`src/rtl/rtc_bcd_timekeeper.sv`:
```
// rtc_bcd_timekeeper: 24-hour BCD HH:MM:SS clock with 1 s prescaler and two-button hour/minute set mode.
module rtc_bcd_timekeeper #(
  parameter int TICK_DIV = 50000000
) (
  input  logic       clk,
  input  logic       rst,
  input  logic       mode_btn,
  input  logic       inc_btn,
  output logic [3:0] hr_tens,
  output logic [3:0] hr_ones,
  output logic [3:0] min_tens,
  output logic [3:0] min_ones,
  output logic [3:0] sec_tens,
  output logic [3:0] sec_ones,
  output logic       set_hr,
  output logic       set_min,
  output logic       sec_pulse
);
  localparam int PW = $clog2(TICK_DIV);
  localparam logic [PW-1:0] TMAX = PW'(TICK_DIV - 1);
  typedef enum logic [1:0] {RUN, SET_HR, SET_MIN} state_t;
  state_t state_q, state_d;
  logic [PW-1:0] presc_q, presc_d;
  logic [3:0] hr_tens_q, hr_tens_d, hr_ones_q, hr_ones_d;
  logic [3:0] min_tens_q, min_tens_d, min_ones_q, min_ones_d;
  logic [3:0] sec_tens_q, sec_tens_d, sec_ones_q, sec_ones_d;
  logic sec_pulse_q, sec_pulse_d;
  logic run, tick, clr_sec, sec_carry, min_inc, min_carry, hr_inc, hr_wrap, adj;
  always_ff @(posedge clk) begin
    if (rst) begin
      state_q     <= RUN;
      presc_q     <= '0;
      hr_tens_q   <= '0;
      hr_ones_q   <= '0;
      min_tens_q  <= '0;
      min_ones_q  <= '0;
      sec_tens_q  <= '0;
      sec_ones_q  <= '0;
      sec_pulse_q <= 1'b0;
    end else begin
      state_q     <= state_d;
      presc_q     <= presc_d;
      hr_tens_q   <= hr_tens_d;
      hr_ones_q   <= hr_ones_d;
      min_tens_q  <= min_tens_d;
      min_ones_q  <= min_ones_d;
      sec_tens_q  <= sec_tens_d;
      sec_ones_q  <= sec_ones_d;
      sec_pulse_q <= sec_pulse_d;
    end
  end
  always_comb begin
    state_d = !mode_btn ? state_q :
              state_q == RUN ? SET_HR :
              state_q == SET_HR ? SET_MIN : RUN;
  end
  always_comb begin
    run         = state_q == RUN;
    tick        = run && presc_q == TMAX;
    adj         = inc_btn && !mode_btn;
    clr_sec     = state_q == SET_MIN && mode_btn;
    presc_d     = (!run || tick) ? '0 : presc_q + PW'(1);
    sec_pulse_d = tick;
    sec_ones_d  = clr_sec ? 4'd0 : tick ? (sec_ones_q == 4'd9 ? 4'd0 : sec_ones_q + 4'd1) : sec_ones_q;
    sec_tens_d  = clr_sec ? 4'd0 : (tick && sec_ones_q == 4'd9) ?
                  (sec_tens_q == 4'd5 ? 4'd0 : sec_tens_q + 4'd1) : sec_tens_q;
    sec_carry   = tick && sec_ones_q == 4'd9 && sec_tens_q == 4'd5;
    min_inc     = sec_carry || (state_q == SET_MIN && adj);
    min_ones_d  = min_inc ? (min_ones_q == 4'd9 ? 4'd0 : min_ones_q + 4'd1) : min_ones_q;
    min_tens_d  = (min_inc && min_ones_q == 4'd9) ?
                  (min_tens_q == 4'd5 ? 4'd0 : min_tens_q + 4'd1) : min_tens_q;
    min_carry   = sec_carry && min_ones_q == 4'd9 && min_tens_q == 4'd5;
    hr_inc      = min_carry || (state_q == SET_HR && adj);
    hr_wrap     = hr_tens_q == 4'd2 && hr_ones_q == 4'd3;
    hr_ones_d   = hr_inc ? ((hr_wrap || hr_ones_q == 4'd9) ? 4'd0 : hr_ones_q + 4'd1) : hr_ones_q;
    hr_tens_d   = !hr_inc ? hr_tens_q : hr_wrap ? 4'd0 :
                  hr_ones_q == 4'd9 ? hr_tens_q + 4'd1 : hr_tens_q;
  end
  always_comb begin
    set_hr    = state_q == SET_HR;
    set_min   = state_q == SET_MIN;
    sec_pulse = sec_pulse_q;
    hr_tens   = hr_tens_q;
    hr_ones   = hr_ones_q;
    min_tens  = min_tens_q;
    min_ones  = min_ones_q;
    sec_tens  = sec_tens_q;
    sec_ones  = sec_ones_q;
  end
endmodule

```
`config.mk`:
```
export PLATFORM = ihp-sg13g2
export DESIGN_NAME = rtc_bcd_timekeeper
export DESIGN_NICKNAME = d
export VERILOG_FILES = /design/src/rtl/rtc_bcd_timekeeper.sv
export SDC_FILE = /design/constraint.sdc
export NUM_CORES = 1
export LEC_CHECK = 0
export BUFFER_PORTS_ARGS = -buffer_cell sg13g2_buf_2
export CAP_MARGIN = 5
export CELL_PAD_IN_SITES_DETAIL_PLACEMENT = 1
export CELL_PAD_IN_SITES_GLOBAL_PLACEMENT = 2
export CORE_MARGIN = 24
export CORE_UTILIZATION = 40
export DETAILED_ROUTE_END_ITERATION = 8
export PLACE_DENSITY = 0.79
export SLEW_MARGIN = 20
export SYNTH_ARGS = -nofsm -noshare
export SYNTH_HDL_FRONTEND = slang
export SYNTH_SLANG_ARGS = --single-unit
```
`constraint.sdc`:
```
create_clock -name clk -period 2.3 [get_ports clk]
set_clock_uncertainty 0.15 [all_clocks]
set_input_delay 0 -clock clk [delete_from_list [all_inputs] [get_ports clk]]
set_output_delay 0 -clock clk [all_outputs]
set_load 0.01 [all_outputs]
```
; Word-level counts from Yosys, hierarchy flattened
; Index checks and enable logic that the tools add are counted.
[classes]
add_sub_neg = 7
eq_ne = 10
mux = 9
n_reduce_logical = 22
[ops]
columns = operator, n
row1 = two-way mux 4 bit, 7
row2 = "adder 26 x 1 -> 26 bit, second input constant", 1
row3 = "== test 26 bit, second input constant", 1
row4 = "adder 4 x 1 -> 4 bit, second input constant", 6
row5 = "== test 4 bit, second input constant", 3
row6 = logical AND 1 bit, 11
row7 = "== test 4 x 2 -> 1 bit, second input constant", 2
row8 = "== test 4 x 3 -> 1 bit, second input constant", 2
row9 = logical OR 1 bit, 4
row10 = two-way mux 2 bit, 2
row11 = OR reduction 2 bit, 2
row12 = "== test 2 x 1 -> 1 bit, second input constant", 1
row13 = "== test 2 bit, second input constant", 1
row14 = zero test 1 bit, 2
row15 = zero test 2 bit, 1
row16 = AND reduction 2 bit, 1
row17 = nonzero test 2 bit, 1
[totals]
regBits = 53
input_bits = 4
output_inout_bits = 27
wordCells = 57

; Depth between registers and ports, before layout
; Gate-level depths: netlist of the first run.
[logic_depth]
ltp_word = 8
mapped_depth = 8
ltp_nobuf = 6

; Worst setup path before layout of the first run
; OpenSTA, ideal clock, no wires.
[synth_timing]
kind = reg-to-reg
startpoint = reg presc_q[0]
endpoint = reg min_tens_q[0], in the netlist min_tens[0]
setup_ns = 0.118
t_arrival_ns = 1.338
required_ns = 2.032
setup_slack_ns = 0.694
stages_incl_launch_ff = 8
n_path_buf = 1
synth_period_minus_slack_ns = 1.606
cell_sequence = dfrbpq_1 > and4_2 > and4_2 > nand4_1 > buf_4 > o21ai_1 > nand3b_1 > mux2_1
[synth_between]
elab_chain_len = 6
[synth_lines]
columns = element, line_no
row1 = from (decl), 23  ; logic [PW-1:0] presc_q, presc_d;
row2 = from (signal assigned), 42  ; presc_q <= presc_d;
row3 = == test 26 bit, 59  ; tick = run && presc_q == TMAX;
row4 = logical AND 1 bit, 59
row5 = logical AND 1 bit (2 in series), 67  ; sec_carry = tick && sec_ones_q == 4'd9 && sec_tens_q == 4'd5;
row6 = logical OR 1 bit, 68  ; min_inc = sec_carry || (state_q == SET_MIN && adj);
row7 = logical AND 1 bit, 70  ; min_tens_d = (min_inc && min_ones_q == 4'd9) ?
row8 = to (signal assigned), 45  ; min_tens_q <= min_tens_d;
row9 = to (decl), 25  ; logic [3:0] min_tens_q, min_tens_d, min_ones_q, min_ones_d;
; No other way between the ends.
; A chain may end at the register's enable or synchronous reset.

; Worst setup path in the final report of the first run
; Same ends and word-level chain as after synthesis.

==> impl_metrics.yaml, run 1 <==
timing:
  finalSetupViolations: 0
  drv_fanout: 0
  grt_setup_unrepaired: "no"
  slew_viol_final: 0
  fin_crit_ns: 1.799
  fin_ws_ns: 0.5014
  setup_tns_ns: 0
  hold_violations: 0
  worst_pin_slew_ns: 0.3441
  period_share_pct: 78.20
  slew-limit-headroom_pct: 86.28
  timing.fmax_ghz: 0.5560
floorplanning:
  io_pins: 31
  rows: 28
  die_w_um: 160.1
  core-area_sq_mm: 0.01184
  initial_core_util_pct: 42.44
  die_h_um: 160.1
  nWellTaps: 0
  dieArea_sq_mm: 0.02562
global_route:
  grt_pass1_wl_um: 14560
  grt-ovfl-total: 0
  metal3_usage_pct: 8.019
  grt_pass1_vias: 2440
  grt_max_degree: 9
  busiest_layer: "Metal2"
  antenna_found_initial: 0
  metal2_usage_pct: 11.94
  grt_use_total_pct: 4.886
  use_metal4_pct: 0
setup_path:
  cp-startpoint: "presc_q[0]"
  endpoint_kind: "flop"
  critPathRequiredTime_ns: 2.27
  rr_startpoint: "presc_q[0]"
  crit_fanout: 7
  ff2ff_setup_slack_ns: 0.50
  start_kind: "flop"
  cp.arrival_ns: 1.77
  crit_type: "reg2reg"
  reg2reg_depth: 6
  r2r-end: "min_tens[0]"
outcome:
  outcome: "completed"
cts:
  cts.sink_count: 53
  cts-buffers-inserted: 9
  htreeDepth: 3
  clockBufferDepth: 2
  cts_tree: "built"
  clk_latency_ns: 0.24
  root_buffer: "buf_4"
  clkTransAtPathRegs_ns: 0.05
logic_synthesis:
  ys_warn_count: 1
  ys_ff_latch: 53
  ys_types: 30
  syn_area_sq_mm: 0.005024
  synth_cells: 295
  syn_avg_cell_area_sq_um: 17.03
  ys_seq_area_share_pct: 51.68
final_layout:
  fin_cells: 395
  antenna_cells: 0
  drive_gt1_share_pct: 10.63
  nNetsFinal: 398
  fill_cells: 818
  syn2layout_area_growth_pct: 16.79
routing:
  viasPerCell: 5.390
  wl_per_cell_um: 22.01
  drt-total-wl_um: 8695
  dr_total_vias: 2129
  drt_iter0_markers: 108
  drc_errors: 0
  dr.pass1.iters: 4
  ant_nets: 0
power:
  power_leakage_nw: 355.8
  powerDensity_mw_per_mm2: 282.2
  fin_total_pwr_mw: 1.656
  ir_drop_uv: 3683
hold_path:
  hold_start: "rst"
  hold_path_end: "min_tens[2]"
  holdPathStages: 3
  min_path_type: "in2reg"
placed_design:
  portBuffers: 30
  dp_cells: 380
  dp_slack_ns: 0.4944
  hpwlAfterDp_um: 6769
  gp_congestion: 0.4996
job:
  maxCapViolations: 0
-- timing repair --
action                    in CTS  in global routing
setup buffers                  0                  0
hold endpoints to repair      14                  0
resized for setup              0                  0
hold buffers                   3                  0
-- cell usage after synthesis, drive strengths merged --
| cell | n | area (sq um) |
|---|---|---|
| a21oi | 14 | 127.0 |
| and4 | 7 | 105.2 |
| nand2b | 6 | 54.43 |
| nor2 | 49 | 355.6 |
| nand3b | 8 | 101.6 |
| and2 | 8 | 72.58 |
| nand2 | 20 | 145.2 |
| inv | 10 | 54.43 |
| xnor2 | 11 | 159.7 |
| mux2 | 6 | 108.9 |
| nor4 | 9 | 108.9 |
| dfrbpq | 53 | 2596 |
| xor2 | 20 | 290.3 |
| nand3 | 15 | 136.1 |
| nor2b | 12 | 108.9 |
| and3 | 3 | 38.10 |
| or2 | 2 | 18.14 |
| o21ai | 9 | 81.65 |
| or4 | 2 | 29.03 |
| nor3 | 5 | 45.36 |
| buf | 8 | 81.65 |
| or3 | 2 | 25.40 |
| nand4 | 11 | 119.8 |
| tiehi | 1 | 7.258 |
| a21o | 3 | 38.10 |
| a221oi | 1 | 14.52 |
-- worst max path at each step --
stage	slack, ns	cells after the start	to
floorplan	0.69	7	min_tens[0]
global placement	0.53	6	min_tens[0]
detailed placement	0.49	6	min_tens[0]
CTS	0.49	6	min_tens[0]
global route	0.33	6	min_tens[0]
finish	0.50	6	min_tens[0]
-- cells in the final DEF (no fill, tap or decap), drive strengths merged, types with 5 or more instances in the layout --
| cell | n |
|---|---|
| nor3 | 5 |
| nand2 | 20 |
| nor2b | 12 |
| nor2 | 49 |
| nand4 | 11 |
| inv | 13 |
| a21oi | 14 |
| and2 | 8 |
| nand3b | 8 |
| tiehi | 53 |
| nand3 | 15 |
| and4 | 7 |
| mux2 | 6 |
| xnor2 | 11 |
| nand2b | 6 |
| dfrbpq | 53 |
| o21ai | 9 |
| buf | 50 |
| nor4 | 9 |
| xor2 | 20 |
-- layer usage --
| layer | routed length, um | up-vias |
|---|---|---|
| Metal3 | 3958 | 10 |
| Metal4 | 28 | 0 |
| Metal5 | 0 | - |
| Metal1 | - | 1200 |
| Metal2 | 4708 | 919 |
-- logic make-up (layout without fill, tap and decap cells) --
| family | Yosys count | count (layout) | share of synthesized area, % |
|---|---|---|---|
| mux | 6 | 6 | 2.167 |
| flops | 53 | 53 | 51.68 |
| xor+xnor | 31 | 31 | 8.956 |
| compound gates | 27 | 27 | 5.200 |
| buf+inv | 18 | 66 | 2.709 |
| simple gates | 159 | 159 | 29.14 |
| other cells | 1 | 53 | 0.1445 |
-- area by class of cell --
class                      count  area (sq um)  area share [%]
tie                           53         384.7           6.555
timing repair buffer          44         401.0           6.834
inverter                      10         54.43          0.9276
sequential                    53          2596           44.25
clock buffer                   9         130.6           2.226
clock inverter                 3         16.33          0.2783
multi-input combinational    223          2284           38.93
-- state kept, by name (all words and copies together) (netlist names) --
name	flops
sec_tens	4
sec_pulse	1
state_q	2
min_tens	4
hr_tens	4
hr_ones	4
presc_q	26
min_ones	4
sec_ones	4
-- through the flow --
stage	hold WS [ns]	util, %	instance area, sq um
global placement	0.05434	47.92	5672
floorplan	-0.03625	-	5401
finish	0.1658	49.57	5868
CTS	0.1546	49.57	5868
global route	0.1727	49.57	5868
detailed placement	0.05091	47.92	5672
-- critical path, cell delays in order, from the launching register on --
cell,delay [ns]
dfrbpq_1,0.23
and4_2,0.22
and4_2,0.24
nand4_1,0.20
o21ai_1,0.33
nand3b_1,0.17
mux2_1,0.16
-- where the power goes --
group / switching [mW] / internal, mW / total, mW
Sequential: 0.00501 / 1.25 / 1.25
Combinational: 0.0344 / 0.0166 / 0.0510
Clock: 0.202 / 0.148 / 0.351
(Power assumes the default switching activity.)
==> run 2: changes to the inputs <==
CORE_UTILIZATION = 36   (was 40)
PLACE_DENSITY = 0.75   (was 0.79)
clock period = 1.6 ns   (was 2.3 ns; I/O delays follow)
==> run 2 against run 1 <==
Effect of this change: cell count is 8.6% higher; count of clock-buffer cells in the layout is the same; wire length is 5.0% higher; total power grew 45%; final area rose by 6.1%; combinational power rose by 74%; non-clock buffer count increased by 34; via count grew 6.6%; sequential power rose by 44%; sequential share of layout area down 2.5 points; critical path type unchanged; critical endpoint is now hr_tens[3].
==> impl_metrics.yaml, run 2 (synthesis results as in run 1) <==
floorplanning:
  core-area_sq_mm: 0.01339
  dieArea_sq_mm: 0.02760
  die_w_um: 166.1
  nWellTaps: 0
  die_h_um: 166.1
  initial_core_util_pct: 37.52
  rows: 30
  io_pins: 31
cts:
  cts_tree: "built"
  clockBufferDepth: 2
  root_buffer: "buf_4"
  clkTransAtPathRegs_ns: 0.05
  clk_latency_ns: 0.23
  cts-buffers-inserted: 9
  cts.sink_count: 53
  htreeDepth: 3
placed_design:
  hpwlAfterDp_um: 7075
  gp_congestion: 0.4818
  portBuffers: 30
  dp_cells: 410
hold_path:
  hold_start: "rst"
  hold_path_end: "hr_ones[1]"
  min_path_type: "in2reg"
  holdPathStages: 3
routing:
  drc_errors: 0
  ant_nets: 0
  drt-total-wl_um: 9127
  dr.pass1.iters: 4
  viasPerCell: 5.289
  drt_iter0_markers: 78
  dr_total_vias: 2269
  wl_per_cell_um: 21.28
power:
  powerDensity_mw_per_mm2: 384.6
  ir_drop_uv: 3069
  power_leakage_nw: 429.3
global_route:
  grt_pass1_vias: 2432
  grt_max_degree: 9
  antenna_found_initial: 0
  grt-ovfl-total: 0
  grt_pass1_wl_um: 14930
  grt_use_total_pct: 4.585
setup_path:
  critPathRequiredTime_ns: 1.57
  endpoint_kind: "flop"
  crit_fanout: 3
  cp.arrival_ns: 1.50
  ff2ff_setup_slack_ns: 0.07
  r2r-end: "hr_tens[3]"
  crit_type: "reg2reg"
  start_kind: "flop"
  reg2reg_depth: 6
  rr_startpoint: "presc_q[3]"
final_layout:
  fin_cells: 429
  antenna_cells: 0
  multiInputGateArea_sq_mm: 0.002332
  fill_cells: 959
  final_cell_mix: "53 x tiehi, 50 x dfrbpq_1, 47 x nor2_1"
  top_register: "presc_q"
  drive_gt1_share_pct: 13.99
  nNetsFinal: 432
  final_common_cell: "tiehi"
  largest_reg_flops: 26
  syn2layout_area_growth_pct: 23.94
  seq_area_sq_mm: 0.002602
  postLayoutCoreUtil_pct: 46.50
timing:
  hold_violations: 0
  period_share_pct: 95.84
  finalSetupViolations: 0
  slew_viol_final: 0
  timing.fmax_ghz: 0.6521
  slew-limit-headroom_pct: 86.81
  grt_setup_unrepaired: "yes"
  drv_fanout: 0
  fin_crit_ns: 1.534
  worst_pin_slew_ns: 0.3308
job:
  maxCapViolations: 0
outcome:
  outcome: "completed"
[run 2: changes by cell type in the layout (fill, tap and decap cells not counted), moves of 3 or more]
cell	previous run	this run
dfrbpq_1	53	50
dfrbpq_2	0	3
buf_2	30	33
nor4_1	8	5
nor4_2	1	4
buf_1	11	37
buf_4	9	12
[run 2: power by group]
part           switching (mW)  total, mW  internal [mW]
Combinational          0.0548     0.0887         0.0339
Sequential            0.00506       1.80           1.80
Clock                   0.291      0.505          0.213
Total                   0.351       2.40           2.04
[run 2: how the worst max path moves through the flow]
stage                      from           to  slack (ns)
detailed placement   presc_q[3]  min_tens[0]       -0.06
CTS                 sec_ones[2]   hr_tens[3]        0.04
global placement     presc_q[3]  min_tens[0]       -0.02
global route         presc_q[3]  min_tens[0]       -0.06
floorplan            presc_q[0]  min_tens[0]      0.0005
finish               presc_q[3]   hr_tens[3]        0.07
[run 2: what timing repair did]
action                                 4_1_cts  5_1_grt
hold buffers                                 3        0
endpoints found under the hold margin        6        0
gates resized for setup                      0       13
setup endpoints to repair                   34       19
setup buffers                                1        3
pin swaps                                    1       11
[run 2: final cells by class]
type / count / area share, %
Timing Repair Buffer: 78 / 11.36
Tie cell: 53 / 6.177
Clock inverter: 3 / 0.2622
Sequential cell: 53 / 41.78
Multi-Input combinational cell: 223 / 37.44
Clock buffer: 9 / 2.098
Inverter: 10 / 0.8741
[run 2: routing by layer]
metal | vias up | routed length (um) | global-route usage [%]
Metal4 | 0 | 78 | 0
Metal3 | 10 | 4065 | 7.269
Metal2 | 986 | 4984 | 11.55
Metal5 | - | 0 | 0
Metal1 | 1273 | - | -
[run 2: worst max-delay path, stage by stage, from the launching register on]
cell and delay (ns):
dfrbpq_1 0.19, and4_2 0.19, and4_2 0.20, and4_1 0.20
a21o_1 0.16, nand4_1 0.16, mux2_1 0.16
[run 2: through the flow]
stage          total power, mW   TNS, ns  setup WS, ns  area (sq um)  hold slack [ns]
6_report                 2.395         0       0.06649          6227           0.1432
3_3_place_gp             1.911  -0.01665      -0.01665          5933          0.02222
2_1_floorplan            1.879         0     0.0004866          5401         -0.03625
4_1_cts                  2.422         0       0.03524          6144           0.1366
3_5_place_dp             1.912   -0.5182      -0.06479          5933          0.02949
5_1_grt                  2.488   -0.2266      -0.05910          6227           0.1409
==> run 3: changes to the inputs <==
CORE_ASPECT_RATIO = 0.5   (was unset)
==> run 3 against run 2 <==
Effect of this change: via count up 0.97%; critical path type unchanged; worst hold slack worse by 0.10 ns; final area up 1.1%; highest routed layer unchanged; core utilization rose by 0.96 points; fmax rose by 0.76%; critical path depth increased by 3; global-route usage rose by 0.21 points; combinational power shrank 3.0%; total power increased by 11%; sequential share of layout area shrank 0.47 points; sequential power barely moved.
==> impl_metrics.yaml, run 3 (synthesis results as in run 1) <==
timing:
  period_share_pct: 95.12
  timing.fmax_ghz: 0.6571
  fin_crit_ns: 1.522
  setup_tns_ns: 0
  fin_ws_ns: 0.07810
  finalSetupViolations: 0
  drv_fanout: 0
  hold_violations: 0
  grt_setup_unrepaired: "yes"
  slew_viol_final: 0
  worst_pin_slew_ns: 0.2883
  slew-limit-headroom_pct: 88.50
  hold_ws_ns: 0.03840
setup_path:
  crit_fanout: 6
  endpoint_kind: "flop"
  cp_cell_sequence: "and4_2 > and4_2 > nand4_1 > buf_2 > o21ai_1 > buf_2 > buf_1 > nand4_1 > nand4_1"
  critPathRequiredTime_ns: 1.51
  critPathSlowestCell: "and4_2"
  start_kind: "flop"
  crit_type: "reg2reg"
  cp.arrival_ns: 1.43
  worst-path-buf-inv: 3
  cpMostUsedCell: "nand4_1"
  cpLargestDelayFamily: "simple AND/OR/NAND/NOR gates"
  cpPeakStageDelay_ns: 0.20
placed_design:
  hpwlAfterDp_um: 7433
  gp_congestion: 0.4622
  place_area_sq_mm: 0.005933
  dp_cells: 414
  dp_slack_ns: 0.002415
  portBuffers: 30
routing:
  wl_metal2_um: 5473
  wl_metal3_um: 4106
  drt_iter0_markers: 75
  drt-total-wl_um: 9649
  drc_errors: 0
  wl_per_cell_um: 22.34
  dr_wl_metal4_um: 69
  dr.pass1.iters: 4
  dr_total_vias: 2291
  ant_nets: 0
  viasPerCell: 5.303
global_route:
  antenna_found_initial: 0
  grt_use_total_pct: 4.797
  grt_pass1_wl_um: 15710
  grt_max_degree: 9
  grt-ovfl-total: 0
  grt_pass1_vias: 2579
cts:
  htreeDepth: 3
  clkTransAtPathRegs_ns: 0.03
  clockBufferDepth: 2
  clk_latency_ns: 0.18
  cts-buffers-inserted: 9
  cts.sink_count: 53
  root_buffer: "buf_8"
  cts_tree: "built"
hold_path:
  min_path_type: "in2reg"
floorplanning:
  nWellTaps: 0
  core-area_sq_mm: 0.01326
  die_w_um: 215.1
  io_pins: 31
  dieArea_sq_mm: 0.02829
  rows: 21
  die_h_um: 131.5
  initial_core_util_pct: 37.89
final_layout:
  antenna_cells: 0
  top_register: "presc_q"
  fin_cells: 432
  largest_reg_flops: 26
  final_cell_mix: "53 x tiehi, 51 x dfrbpq_1, 47 x nor2_1"
  drive_gt1_share_pct: 14.35
  syn2layout_area_growth_pct: 25.28
  final_common_cell: "tiehi"
  fill_cells: 923
  nNetsFinal: 435
  design_area_sq_mm: 0.006294
power:
  ir_drop_uv: 7783
  power_leakage_nw: 421.8
  powerDensity_mw_per_mm2: 421.3
outcome:
  outcome: "completed"
job:
  maxCapViolations: 0
-- run 3: changes by cell type in the layout (fill, tap and decap cells not counted), moves of 3 or more --
cell / before / now
buf_8: 2 / 9
buf_4: 12 / 2
buf_2: 33 / 36
buf_1: 37 / 41
-- run 3: final timing paths --
path,startpoint,to,slack (ns),cells past startpoint
worst min register to register,state_q[0],presc_q[6],0.18,1
worst min-delay path,mode_btn,sec_ones[1],0.04,3
worst max register to register,presc_q[0],min_ones[3],0.08,9
worst max-delay path,presc_q[0],min_ones[3],0.08,9
-- run 3: power breakdown --
group / switching (mW) / internal (mW)
logic: 0.0565 / 0.0295
clock network: 0.335 / 0.420
registers: 0.00422 / 1.81
total: 0.396 / 2.26
-- run 3: cell type report --
class / instances / area [sq um] / area share (%)
repair buffers: 81 / 685.8 / 10.90
multi-input cells: 223 / 2341 / 37.19
clock inverters: 3 / 16.33 / 0.2594
clock buffers: 9 / 212.3 / 3.373
flip-flops and latches: 53 / 2600 / 41.31
inverters: 10 / 54.43 / 0.8648
tie cells: 53 / 384.7 / 6.111
-- run 3: metrics by stage --
step | utilization, % | total power, mW
final | 47.47 | 2.652
after global routing | 47.47 | 2.736
after CTS | 46.72 | 2.672
after detailed placement | 44.75 | 1.907
after global placement | 44.75 | 1.906
after floorplan | - | 1.879
-- run 3: per-layer routing --
metal | track usage [%] | share of wire [%]
Metal2 | 11.71 | 57
Metal3 | 7.787 | 43
Metal4 | 0.09333 | 0.72
Metal5 | 0 | 0
-- run 3: repair_timing --
action                     4_1_cts  5_1_grt
resized for setup                0       16
pin swaps                        0        7
setup endpoints to repair        3       34
setup buffers                    0        4
hold buffers                     2        0
gates cloned                     0        0
hold endpoints to repair         5        0
-- run 3: worst reg2reg max path, stage by stage (launching register included) --
cell and delay [ns]:
dfrbpq_2 0.18, and4_2 0.19, and4_2 0.20, nand4_1 0.09, buf_2 0.13, o21ai_1 0.10
buf_2 0.12, buf_1 0.08, nand4_1 0.11, nand4_1 0.07
